==> src/rtl/count_history_display.sv <==
// Display stage for the ROM-based counter: keeps a four-deep history of distinct
// count values and scans it onto a multiplexed, active-low 4-digit 7-seg display.
module count_history_display #(
  parameter int DIGIT_CYCLES = 100000
) (
  input  logic       clk,
  input  logic       reset,
  input  logic [2:0] count,
  output logic [6:0] seg,
  output logic       dp,
  output logic [3:0] an,
  output logic       new_val,
  output logic [7:0] changes
);

  localparam int DIV_W = (DIGIT_CYCLES > 1) ? $clog2(DIGIT_CYCLES) : 1;
  localparam logic [DIV_W-1:0] DIV_LAST = DIV_W'(DIGIT_CYCLES - 1);

  typedef enum logic {PRIME, RUN} state_t;

  state_t           state, state_next;
  logic [2:0]       hist [4];
  logic [3:0]       valid;
  logic [DIV_W-1:0] div_cnt;
  logic [1:0]       digit_sel;
  logic             do_prime, do_shift;
  logic [6:0]       seg_next;
  logic [3:0]       an_next;
  logic             dp_next;

  function automatic logic [6:0] seg_decode(input logic [2:0] v);
    case (v)
      3'd0:    return 7'h40;
      3'd1:    return 7'h79;
      3'd2:    return 7'h24;
      3'd3:    return 7'h30;
      3'd4:    return 7'h19;
      3'd5:    return 7'h12;
      3'd6:    return 7'h02;
      default: return 7'h78;
    endcase
  endfunction

  // NOTE: every output of this block gets a default first, so no path leaves a value held and no latch is inferred.
  always_comb begin
    state_next = state;
    do_prime   = 1'b0;
    do_shift   = 1'b0;
    case (state)
      PRIME: begin
        do_prime   = 1'b1;
        state_next = RUN;
      end
      RUN:     do_shift = (count != hist[0]);
      default: state_next = PRIME;
    endcase
  end

  // NOTE: sequential state uses non-blocking assignments so every register samples pre-edge values.
  always_ff @(posedge clk) begin
    if (reset) state <= PRIME;
    else       state <= state_next;
  end

  // NOTE: the history is only four 3-bit registers, so it is reset like any other state rather than left uninitialised.
  always_ff @(posedge clk) begin
    if (reset) begin
      for (int i = 0; i < 4; i++) hist[i] <= 3'd0;
      valid   <= 4'b0000;
      new_val <= 1'b0;
      changes <= 8'd0;
    end else begin
      new_val <= do_prime | do_shift;
      if (do_prime) begin
        hist[0]  <= count;
        valid[0] <= 1'b1;
      end else if (do_shift) begin
        hist[3] <= hist[2];
        hist[2] <= hist[1];
        hist[1] <= hist[0];
        hist[0] <= count;
        valid   <= {valid[2:0], 1'b1};
        changes <= changes + 8'd1;
      end
    end
  end

  // Scan divider: digit_sel advances once every DIGIT_CYCLES edges.
  always_ff @(posedge clk) begin
    if (reset) begin
      div_cnt   <= '0;
      digit_sel <= 2'd0;
    end else if (div_cnt == DIV_LAST) begin
      div_cnt   <= '0;
      digit_sel <= digit_sel + 2'd1;
    end else begin
      div_cnt <= div_cnt + DIV_W'(1);
    end
  end

  always_comb begin
    an_next  = 4'hF;
    seg_next = 7'h7F;
    dp_next  = 1'b1;
    if (valid[digit_sel]) begin
      an_next  = ~(4'b0001 << digit_sel);
      seg_next = seg_decode(hist[digit_sel]);
      dp_next  = (digit_sel != 2'd0);
    end
  end

  // Registered pins keep the display free of decode glitches.
  always_ff @(posedge clk) begin
    if (reset) begin
      seg <= 7'h7F;
      an  <= 4'hF;
      dp  <= 1'b1;
    end else begin
      seg <= seg_next;
      an  <= an_next;
      dp  <= dp_next;
    end
  end

endmodule

==> config.mk <==
export PLATFORM = asap7
export DESIGN_NAME = count_history_display
export DESIGN_NICKNAME = d
export VERILOG_FILES = /design/src/rtl/count_history_display.sv
export SDC_FILE = /design/constraint.sdc
export NUM_CORES = 1
export LEC_CHECK = 0
export BUFFER_PORTS_ARGS = -buffer_cell BUFx2_ASAP7_75t_R
export CELL_PAD_IN_SITES_DETAIL_PLACEMENT = 0
export CELL_PAD_IN_SITES_GLOBAL_PLACEMENT = 1
export CORE_ASPECT_RATIO = 1.1
export CORE_MARGIN = 1
export CORE_UTILIZATION = 40
export CORNER = BC
export DETAILED_ROUTE_END_ITERATION = 16
export PLACE_DENSITY = 0.79
export SYNTH_ARGS = -nofsm -noshare
export SYNTH_HDL_FRONTEND = slang
export SYNTH_SLANG_ARGS = --single-unit
export TNS_END_PERCENT = 30
==> constraint.sdc <==
# times in ps, capacitances in fF
create_clock -name clk -period 300 [get_ports clk]
set_input_delay 45 -clock clk [delete_from_list [all_inputs] [get_ports clk]]
set_output_delay 45 -clock clk [all_outputs]
set_load 2 [all_outputs]
# == Word-level counts from Yosys, hierarchy flattened ==
# Memories as Yosys holds them, arrays and structs flattened. A register that Yosys moved wholly into a read port is not among the register bits.
# Index checks and enable logic that the tools add are counted.
# Widths: inputs -> output; s select.
# classes
add_sub_neg,3
n_lt_le_gt_ge,1
n_eq_ne,9
shifts,1
muxes,23
bitwise,8
reduce_logical,5
# op_table
operator,count
$pmux 7 s7,1
$add 17x1->17 const B,1
$eq 17x17->1 const B,1
$mux 3,5
$mux 1,14
$eq 3x3->1 const B,3
$add 8x1->8 const B,1
$eq 3x2->1 const B,2
$or 1x1->1,6
$mux 2,2
$not 4->4,1
$reduce_or 2->1,2
$shl 1x2->4 const A,1
$eq 3x1->1 const B,1
$logic_not 3->1,1
$lt 2x3->1 const B,1
$ne 3x3->1,1
$add 2x1->2 const B,1
$bmux 1 s2,1
$ne 2x1->1 const B,1
$reduce_and 2->1,1
$reduce_bool 2->1,1
$not 1->1,1
# totals
regBits,45
ramBits,12
inputBits,5
mem_count,1
# memory_table
name,words,word_bits,read_ports,rd_ports_with_merged_regs,wr,line,source
hist,4,3,4,1,4,22,logic [2:0] hist [4];

# == Longest topological paths before layout ==
# Gate-level depths: netlist of run 1.
# An unclocked memory read counts as a cell.
# logic_depth
ltp_word,8
mapped_depth,7

# == Worst setup path before layout of run 1 ==
# Ideal clock, no wire load.
# synth_timing
path_type,register to register
startpoint,register div_cnt[0]
endpoint,register div_cnt[16]
arrival_ps,205.5
required_time_ps,285.1
slack_ps,79.6
stages_incl_launch_ff,7
path_buffers,1
synth_period_minus_slack_ps,220.4
cell_sequence,DFFHQNx1 -> OR5x2 -> OR5x1 -> BUFx3 -> OR5x1 -> XNOR2x1 -> AND2x4
# synth_between
elab_chain_cells,2
word_cells_on_any_way,3
cone_classes,add/sub (1); eq/ne (1); reduce/logical (1)
# synth_lines
element,line,source
from (decl),24,logic [DIV_W-1:0] div_cnt;
from (signal assigned),97,div_cnt <= div_cnt + DIV_W'(1);
"parallel branches: the longest is 2 deep, another holds $add 17x1->17",--,
# Several ways; the timed one is not identified.
# A chain may end at the register's enable or synchronous reset.

# == Final worst setup path of run 1 ==
# layout_timing
startpoint,register div_cnt[1]
endpoint,register div_cnt[13]
# Same word-level chain as after synthesis.

==> results of run 1 <==
==> cells by family after synthesis <==
group,after synthesis,synth area share (%)
compound gates,45,14.55
xor+xnor,12,5.376
buf+inv,53,7.437
flops,58,46.89
simple gates,99,25.75
==> metrics by stage <==
| stage | total power (W) | utilization (%) |
|---|---|---|
| 2_1_floorplan | 0.0003746 | - |
| 3_3_place_gp | 0.0003833 | 44.71 |
| 3_5_place_dp | 0.0003836 | 44.71 |
| 4_1_cts | 0.0006294 | 46.87 |
| 5_1_grt | 0.0006426 | 46.87 |
| 6_report | 0.0006259 | 46.87 |
==> final cells by class <==
class,count,area [sq um]
sequential,58,16.91
fill,450,46.57
inverter,41,1.793
timing repair buffer,26,1.910
clock buffer,14,1.750
clock inverter,2,0.1458
multi-input combinational,156,16.48
tap,72,2.100
==> registers in the layout, indices dropped and copies added (netlist names), named ones only <==
signal     flops
valid          4
state          1
digit_sel      2
hist          12
div_cnt       17
an             3
new_val        1
seg            7
dp             1
changes        8
==> per-layer routing <==
metal	share of wire (%)	up-vias	GRT usage, %
M4	4.5	20	1.550
M1	-	925	-
M7	0	-	0
M5	4.9	0	2.846
M6	0	0	0
M2	47	1095	11.14
M3	43	56	8.120
==> worst paths after layout <==
| check | start | cells after the start | slack [ps] | to |
|---|---|---|---|---|
| max | div_cnt[1]$_SDFF_PP0_ | 5 | 69 | div_cnt[13]$_SDFF_PP0_ |
| min | reset | 2 | 13 | valid[0]$_SDFFE_PP0P_ |
| max reg2reg | div_cnt[1]$_SDFF_PP0_ | 5 | 69 | div_cnt[13]$_SDFF_PP0_ |
| min reg2reg | valid[0]$_SDFFE_PP0P_ | 1 | 42 | valid[0]$_SDFFE_PP0P_ |
==> cell usage in the layout, fill, tap and decap left out, types with 5 or more instances in the layout <==
cell      netlist  final
AND2x2         12     12
AND3x1         16     16
AO21x1         10     10
BUFx2          11     35
DFFHQNx1       58     58
INVx1          41     41
NAND2x1        31     31
NOR2x1          7      7
OA211x2        19     19
OAI21x1         9      9
OR2x2           5      5
OR3x1           8      8
XNOR2x2         5      5
XOR2x2          6      6
==> where the power goes <==
group	leakage (nW)	internal (W)	switching (W)	total, W
logic	14.8	0.0000298	0.0000296	0.0000594
clock network	1.53	0.000144	0.000110	0.000254
registers	9.08	0.000303	0.00000924	0.000312
total	25.5	0.000477	0.000149	0.000626
==> run_results.csv, run 1 <==
group,metric,value,unit
layout,antenna_cells,0,
die,die_w,11.05,um
power,power.density,15230,nW/um^2
clocking,cts_root_buffer,"BUFx2",
global_routing,grtUsageTotal,4.761,%
layout,drive_gt1_share,33.67,%
sta,finalWorstSetupSlack,68.51,ps
synth,synth.most_common_cell,"DFFHQNx1",
sta,slew_violations,0,
clocking,tritoncts,"done",
synth,synth-seq-cells,58,
synth,synthTopCellsByArea,"DFFHQNx1, NAND2x1, OA211x2",
sta,fin_crit_sh,77.16,%
global_routing,overflow,0,
synth,synth_common_cells,"DFFHQNx1, INVx1, NAND2x1, OA211x2, AND3x1",
route,dr.pass1.iters,3,
status,outcome,"finished, final reports clean",
route,drc,0,
placement,io_buffers,25,
sta,clock_skew,4.213,ps
clocking,clk_latency,45,ps
sta,rsz0062_at_grt,"no",
clocking,cts_hold_buffers,0,
sta,hold_violations,0,
route,wl_m2,221,um
setup_path,crit_required,336,ps
clocking,h-tree-depth,3,
die,core-area,87.66,sq um
layout,final_nets,297,
placement,hpwl,335.5,um
die,io_pins,26,
synth,syn_avg_cell_area,0.1351,sq um
placement,dp_cells,353,
sta,layout_min_cycle_time,231.5,ps
synth,netlist.area_leader.share,46.89,%
placement,postPlaceCellArea,39.19,sq um
sta,max_slew_margin,76.69,%
setup_path,crit_family,"simple AND/OR/NAND/NOR gates",
setup_path,critPathMaxStageDelay,54,ps
synth,synth_cell_types,29,
clocking,cts.sinks,58,
layout,synthToLayoutAreaGrowth,13.90,%
power,p_leak,25.47,nW
setup_path,cp_slowest_cell,"OR5x1",
die,die_h,11.96,um
die,start_util,41.15,%
worst_hold_path,hold_path_class,"in -> reg",
sta,tightest_slew,74.60,ps
synth,async_flop_share,0,%
setup_path,crit_type,"reg -> reg",
setup_path,crit_path_max_fanout,8,
placement,gp_congestion,0.4982,
synth,syn_area,36.07,sq um
synth,ys_seq_area_share,46.89,%
synth,syn_inst,267,
clocking,cts_buffers,9,
route,wl,470,um
setup_path,cp_cell_sequence,"OR5x2 -> OR5x1 -> OR2x4 -> XOR2x2 -> AND2x2",
sta,setup_viol,0,
setup_path,startpoint_type,"flip-flop",
layout,final_cells,369,
route,route.m3.wl,203,um
die,die-area,132.2,sq um
clocking,cts_resized,0,
setup_path,cp-end-kind,"flip-flop",
route,vias,2096,
route,via_per_inst,5.680,
route,ant_nets,0,
synth,synth.largest_area_cell,"DFFHQNx1",
power,ir_drop,3537,uV
route,post_drt_wl_per_cell,1.274,um
flow_run,max-cap-violations,0,
global_routing,grt_max_degree,30,
die,rows,36,
route,dr_wl_m4,21,um
synth,synth_ff_type,"DFFHQNx1",
placement,detailedPlace.worstSlack,67.25,ps
synth,synth_nets,272,
clocking,cts_setup_buffers,0,
route,drtIter0Drc,82,
setup_path,cp_num_buf_inv,0,
sta,fmax,4320,MHz
clocking,clkTransAtPathRegs,24,ps
sta,tns,0,ps
layout,fin_area,41.09,sq um
sta,worst_hold_slack,12.70,ps
clocking,ctsLongestPathBuffers,2,
setup_path,cp.arrival,268,ps
global_routing,grt_pass1_vias,1933,
synth,ys_warn_count,1,
global_routing,grt_pass1_wl,812,um
No activity file was read; power rests on OpenSTA's default activity.
==> run 2, diff against run 1 <==
--- a/config.mk
+++ b/config.mk
@@ -13,7 +13,7 @@
 export CORE_UTILIZATION = 40
 export CORNER = BC
 export DETAILED_ROUTE_END_ITERATION = 16
-export PLACE_DENSITY = 0.79
+export PLACE_DENSITY = 0.82
 export SYNTH_ARGS = -nofsm -noshare
 export SYNTH_HDL_FRONTEND = slang
 export SYNTH_SLANG_ARGS = --single-unit
==> constraint.sdc (replaced) <==
# times in ps, capacitances in fF
create_clock -name clk -period 200 [get_ports clk]
set_input_delay 30 -clock clk [delete_from_list [all_inputs] [get_ports clk]]
set_output_delay 30 -clock clk [all_outputs]
set_load 2 [all_outputs]
==> run 2 against run 1 <==
Net effect: via count grew 2.9%; sequential power grew 50%; power grew 40%; cell count grew 4.3%; non-clock buffer count grew 17; first-iteration DRC count shrank 6.1%; register-to-register slack lost 66 ps; final area grew 2.7%; worst hold slack lost 4.1 ps; routed wire length grew 2.8%; critical path type unchanged; largest power group unchanged.
==> run_results.csv, run 2 (synthesis results as in run 1) <==
group,metric,value,unit
status,outcome,"finished, final reports clean",
die,io_pins,26,
global_routing,grt_pass1_wl,847,um
sta,hold_violations,0,
clocking,cts.sinks,58,
placement,io_buffers,25,
sta,rsz0062_at_grt,"yes",
setup_path,crit_required,236,ps
clocking,h-tree-depth,3,
layout,final_nets,314,
route,vias,2156,
sta,max_slew_margin,84.30,%
placement,dp_cells,366,
global_routing,grtUsageTotal,4.969,%
setup_path,r2r_slack,3,ps
clocking,cts_setup_buffers,0,
placement,detailedPlace.worstSlack,-0.2724,ps
layout,regMostFlops,"div_cnt",
route,wl,483,um
sta,fmax,5076,MHz
clocking,cts_resized,0,
route,post_drt_wl_per_cell,1.255,um
clocking,cts_root_buffer,"BUFx2",
sta,fin_crit_sh,98.50,%
setup_path,crit_path_max_fanout,6,
die,rows,36,
flow_run,max-cap-violations,0,
setup_path,startpoint_type,"flip-flop",
layout,final_cells,385,
layout,largest_reg_flops,17,
sta,clock_skew,4.161,ps
setup_path,ff2ff_path_depth,5,
layout,layout_commonest_cell,"DFFHQNx1",
placement,hpwl,349.5,um
route,ant_nets,0,
setup_path,cp.arrival,233,ps
clocking,ctsLongestPathBuffers,2,
power,power.density,20720,nW/um^2
sta,tns,0,ps
sta,tightest_slew,50.24,ps
global_routing,overflow,0,
setup_path,critPathCapture,"div_cnt[13]$_SDFF_PP0_",
route,wl_m2,215,um
setup_path,worstReg2RegEnd,"div_cnt[13]$_SDFF_PP0_",
layout,drive_gt1_share,37.06,%
global_routing,grt_pass1_vias,2084,
sta,layout_min_cycle_time,197.0,ps
clocking,clkTransAtPathRegs,20,ps
layout,n_fill_cell,441,
die,die-area,132.2,sq um
route,route.m3.wl,215,um
sta,finalWorstSetupSlack,3.001,ps
route,dr.pass1.iters,3,
layout,layout_common_cells,"DFFHQNx1, INVx1, BUFx2, NAND2x1, OA211x2",
sta,slew_violations,0,
power,ir_drop,3910,uV
setup_path,cp-end-kind,"flip-flop",
clocking,tritoncts,"done",
setup_path,crit_type,"reg -> reg",
clocking,cts_buffers,9,
worst_hold_path,hold_path_class,"in -> reg",
layout,synthToLayoutAreaGrowth,16.98,%
route,drc,0,
die,core-area,87.66,sq um
power,p_leak,26.95,nW
route,via_per_inst,5.600,
route,dr_wl_m4,28,um
placement,gp_congestion,0.5125,
die,die_h,11.96,um
layout,reg_top3,"div_cnt x17, hist x12, changes x8",
setup_path,reg2reg_from,"div_cnt[4]$_SDFF_PP0_",
route,drtIter0Drc,77,
global_routing,grt_max_degree,28,
die,die_w,11.05,um
sta,setup_viol,0,
layout,antenna_cells,0,
die,start_util,41.15,%
clocking,clk_latency,44,ps
setup_path,crit_start,"div_cnt[4]$_SDFF_PP0_",
## run 2: cell count changes in the layout (fill, tap and decap cells not counted), sizes merged
cell	change
INV	-1
BUF	+17
## run 2: worst min path at each step
| stage | endpoint | slack [ps] | from | depth (start not counted) |
|---|---|---|---|---|
| 2_1_floorplan | valid[0]$_SDFFE_PP0P_ | 25 | reset | 1 |
| 3_3_place_gp | valid[0]$_SDFFE_PP0P_ | 42 | valid[0]$_SDFFE_PP0P_ | 1 |
| 3_5_place_dp | valid[0]$_SDFFE_PP0P_ | 42 | valid[0]$_SDFFE_PP0P_ | 1 |
| 4_1_cts | valid[0]$_SDFFE_PP0P_ | 7 | reset | 3 |
| 5_1_grt | valid[0]$_SDFFE_PP0P_ | 7 | reset | 3 |
| 6_report | valid[0]$_SDFFE_PP0P_ | 9 | reset | 3 |
## run 2: layout make-up
class | count | area [sq um] | share of cell area (%)
multi-input combinational | 156 | 16.48 | 39.05
clock buffer | 14 | 1.385 | 3.283
clock inverter | 1 | 0.07290 | 0.1728
inverter | 41 | 1.793 | 4.250
timing repair buffer | 43 | 3.455 | 8.189
sequential | 58 | 16.91 | 40.08
tap | 72 | 2.100 | 4.976
## run 2: per-layer routing
layer | up-vias | global-route usage [%] | part of all wire [%]
M1 | 958 | - | -
M2 | 1118 | 10.62 | 45
M3 | 59 | 9.174 | 45
M4 | 21 | 2.066 | 5.8
M5 | 0 | 2.749 | 4.6
M6 | 0 | 0 | 0
M7 | - | 0 | 0
## run 2: what timing repair did
item	CTS	global route
hold buffers	4	0
endpoints found under the setup margin	0	3
endpoints found under the hold margin	5	0
## run 2: where the power goes
part | switching [W] | internal, W
clock | 0.000155 | 0.000153
combinational | 0.0000477 | 0.0000508
sequential | 0.0000123 | 0.000455
## run 2: critical path: stages (launching register included)
cell and delay, ps:
DFFHQNx1 41, OR5x2 41, OR5x1 39, OR2x4 31, XOR2x2 24, AND2x2 14
## run 2: metrics by stage
| stage | utilization [%] | hold slack (ps) | power, W | area [sq um] |
|---|---|---|---|---|
| final | 48.14 | 8.632 | 0.0008745 | 42.19 |
| after global routing | 48.14 | 6.993 | 0.0008988 | 42.19 |
| after CTS | 48.14 | 7.315 | 0.0008792 | 42.19 |
| after detailed placement | 46.14 | 41.96 | 0.0005817 | 40.44 |
| after global placement | 46.14 | 41.73 | 0.0005807 | 40.44 |
| after floorplan | - | 24.73 | 0.0005619 | 36.07 |
==> run 3, diff against run 2 <==
--- a/config.mk
+++ b/config.mk
@@ -10,10 +10,10 @@
 export CELL_PAD_IN_SITES_GLOBAL_PLACEMENT = 1
 export CORE_ASPECT_RATIO = 1.1
 export CORE_MARGIN = 1
-export CORE_UTILIZATION = 40
+export CORE_UTILIZATION = 35
 export CORNER = BC
 export DETAILED_ROUTE_END_ITERATION = 16
-export PLACE_DENSITY = 0.82
+export PLACE_DENSITY = 0.75
 export SYNTH_ARGS = -nofsm -noshare
 export SYNTH_HDL_FRONTEND = slang
 export SYNTH_SLANG_ARGS = --single-unit
==> run 3 against run 2 <==
Net effect: cell count up 3.1%; final area up 2.7%; worst hold slack worse by 2.0 ps; routed wire length up 3.3%; critical endpoint is now div_cnt[16]$_SDFF_PP0_; largest cell class unchanged; largest power group unchanged.
==> run_results.csv, run 3 (synthesis results as in run 1) <==
group,metric,value,unit
status,outcome,"finished, final reports clean",
layout,n_fill_cell,491,
placement,hpwl,362.4,um
route,wl,499,um
placement,dp_cells,375,
layout,largest_reg_flops,17,
global_routing,grt_pass1_vias,2051,
setup_path,crit_required,238,ps
die,io_pins,26,
sta,setup_viol,0,
sta,fin_crit_sh,99.84,%
clocking,clk_latency,46,ps
sta,fmax,5008,MHz
layout,final_nets,319,
global_routing,grt_max_degree,28,
route,wl_m2,213,um
route,vias,2162,
sta,rsz0062_at_grt,"yes",
layout,final_cells,397,
sta,clock_skew,3.328,ps
route,route.m3.wl,227,um
placement,io_buffers,25,
layout,antenna_cells,0,
global_routing,m3_usage,8.119,%
layout,layout_common_cells,"DFFHQNx1, INVx1, BUFx2, NAND2x1, OA211x2",
sta,slew_violations,0,
setup_path,startpoint_type,"flip-flop",
clocking,tritoncts,"done",
clocking,ctsLongestPathBuffers,2,
global_routing,grt_pass1_wl,876,um
sta,tightest_slew,51.25,ps
clocking,cts_root_buffer,"BUFx2",
layout,synthToLayoutAreaGrowth,20.13,%
global_routing,grt_busiest_layer,"M2",
layout,reg_top3,"div_cnt x17, hist x12, changes x8",
layout,layout_commonest_cell,"DFFHQNx1",
flow_run,max-cap-violations,0,
die,die_w,11.68,um
clocking,h-tree-depth,3,
route,drtIter0Drc,38,
global_routing,m2_usage,10.04,%
sta,layout_min_cycle_time,199.7,ps
clocking,cts.sinks,58,
layout,regMostFlops,"div_cnt",
sta,tns,0,ps
global_routing,grtUsageTotal,4.597,%
power,ir_drop,6979,uV
route,dr_wl_m4,33,um
worst_hold_path,hold_path_class,"in -> reg",
setup_path,crit_type,"reg -> reg",
die,rows,39,
route,drc,0,
setup_path,cp.arrival,238,ps
route,via_per_inst,5.446,
route,post_drt_wl_per_cell,1.257,um
power,power.density,22210,nW/um^2
sta,hold_violations,0,
layout,drive_gt1_share,38.56,%
die,die_h,12.65,um
die,start_util,35.64,%
global_routing,grtUsagem4,1.611,%
die,core-area,101.2,sq um
die,die-area,147.7,sq um
clocking,clkTransAtPathRegs,24,ps
global_routing,overflow,0,
clocking,cts_buffers,9,
setup_path,crit_path_max_fanout,7,
route,dr.pass1.iters,4,
route,ant_nets,0,
sta,max_slew_margin,83.99,%
placement,gp_congestion,0.5021,
power,p_leak,28.26,nW
setup_path,cp-end-kind,"flip-flop",
-- run 3: cell count changes in the layout (fill, tap and decap cells not counted), sizes merged --
| cell | delta |
|---|---|
| BUF | +3 |
| INV | +3 |
-- run 3: final cells by class --
class | instances | area, sq um | area share [%]
clock inverters | 4 | 0.3208 | 0.7402
flip-flops and latches | 58 | 16.91 | 39.03
repair buffers | 48 | 3.893 | 8.984
multi-input cells | 156 | 16.49 | 38.06
well taps | 78 | 2.274 | 5.249
inverters | 41 | 1.793 | 4.139
clock buffers | 12 | 1.648 | 3.802
-- run 3: metal layers --
| layer | share of wire [%] | up-vias |
|---|---|---|
| M5 | 5.0 | 0 |
| M4 | 6.6 | 20 |
| M6 | 0 | 0 |
| M3 | 45 | 76 |
| M2 | 43 | 1097 |
| M1 | - | 969 |
| M7 | 0 | - |
-- run 3: worst max-delay path: stages (launching register included) --
cell and delay [ps]:
DFFHQNx1 40, OR5x2 41, OR5x2 42, OR5x1 41
XNOR2x1 13, AND2x4 15
-- run 3: final timing paths --
path,end,cells after the start,start,slack [ps]
worst max-delay path,div_cnt[16]$_SDFF_PP0_,5,div_cnt[0]$_SDFF_PP0_,0.3
worst min-delay path,valid[0]$_SDFFE_PP0P_,3,reset,7
worst max register to register,div_cnt[16]$_SDFF_PP0_,5,div_cnt[0]$_SDFF_PP0_,0.3
worst min register to register,valid[0]$_SDFFE_PP0P_,1,valid[0]$_SDFFE_PP0P_,42
-- run 3: timing repair --
item                                    4_1_cts  5_1_grt
hold buffers                                  4        0
hold endpoints to repair                      5        0
setup buffers                                 0        2
gates resized for setup                       1        0
endpoints found under the setup margin        3        8
-- run 3: stage by stage --
stage | power, W | setup slack (ps) | hold slack, ps | instance area, sq um | utilization [%]
6_report | 0.0009626 | 0.3113 | 6.638 | 43.33 | 42.81
5_1_grt | 0.0009903 | -4.827 | 4.790 | 43.33 | 42.81
3_5_place_dp | 0.0005819 | -7.396 | 42.01 | 40.88 | 40.39
3_3_place_gp | 0.0005809 | -6.255 | 41.84 | 40.88 | 40.39
4_1_cts | 0.0009686 | -2.668 | 5.303 | 43.16 | 42.64
2_1_floorplan | 0.0005619 | -19.95 | 24.73 | 36.07 | -
-- run 3: power by group --
group          switching (W)  internal (W)  leakage (nW)
logic              0.0000476     0.0000515          17.6
registers          0.0000125      0.000455          9.08
clock network       0.000180      0.000216          1.62
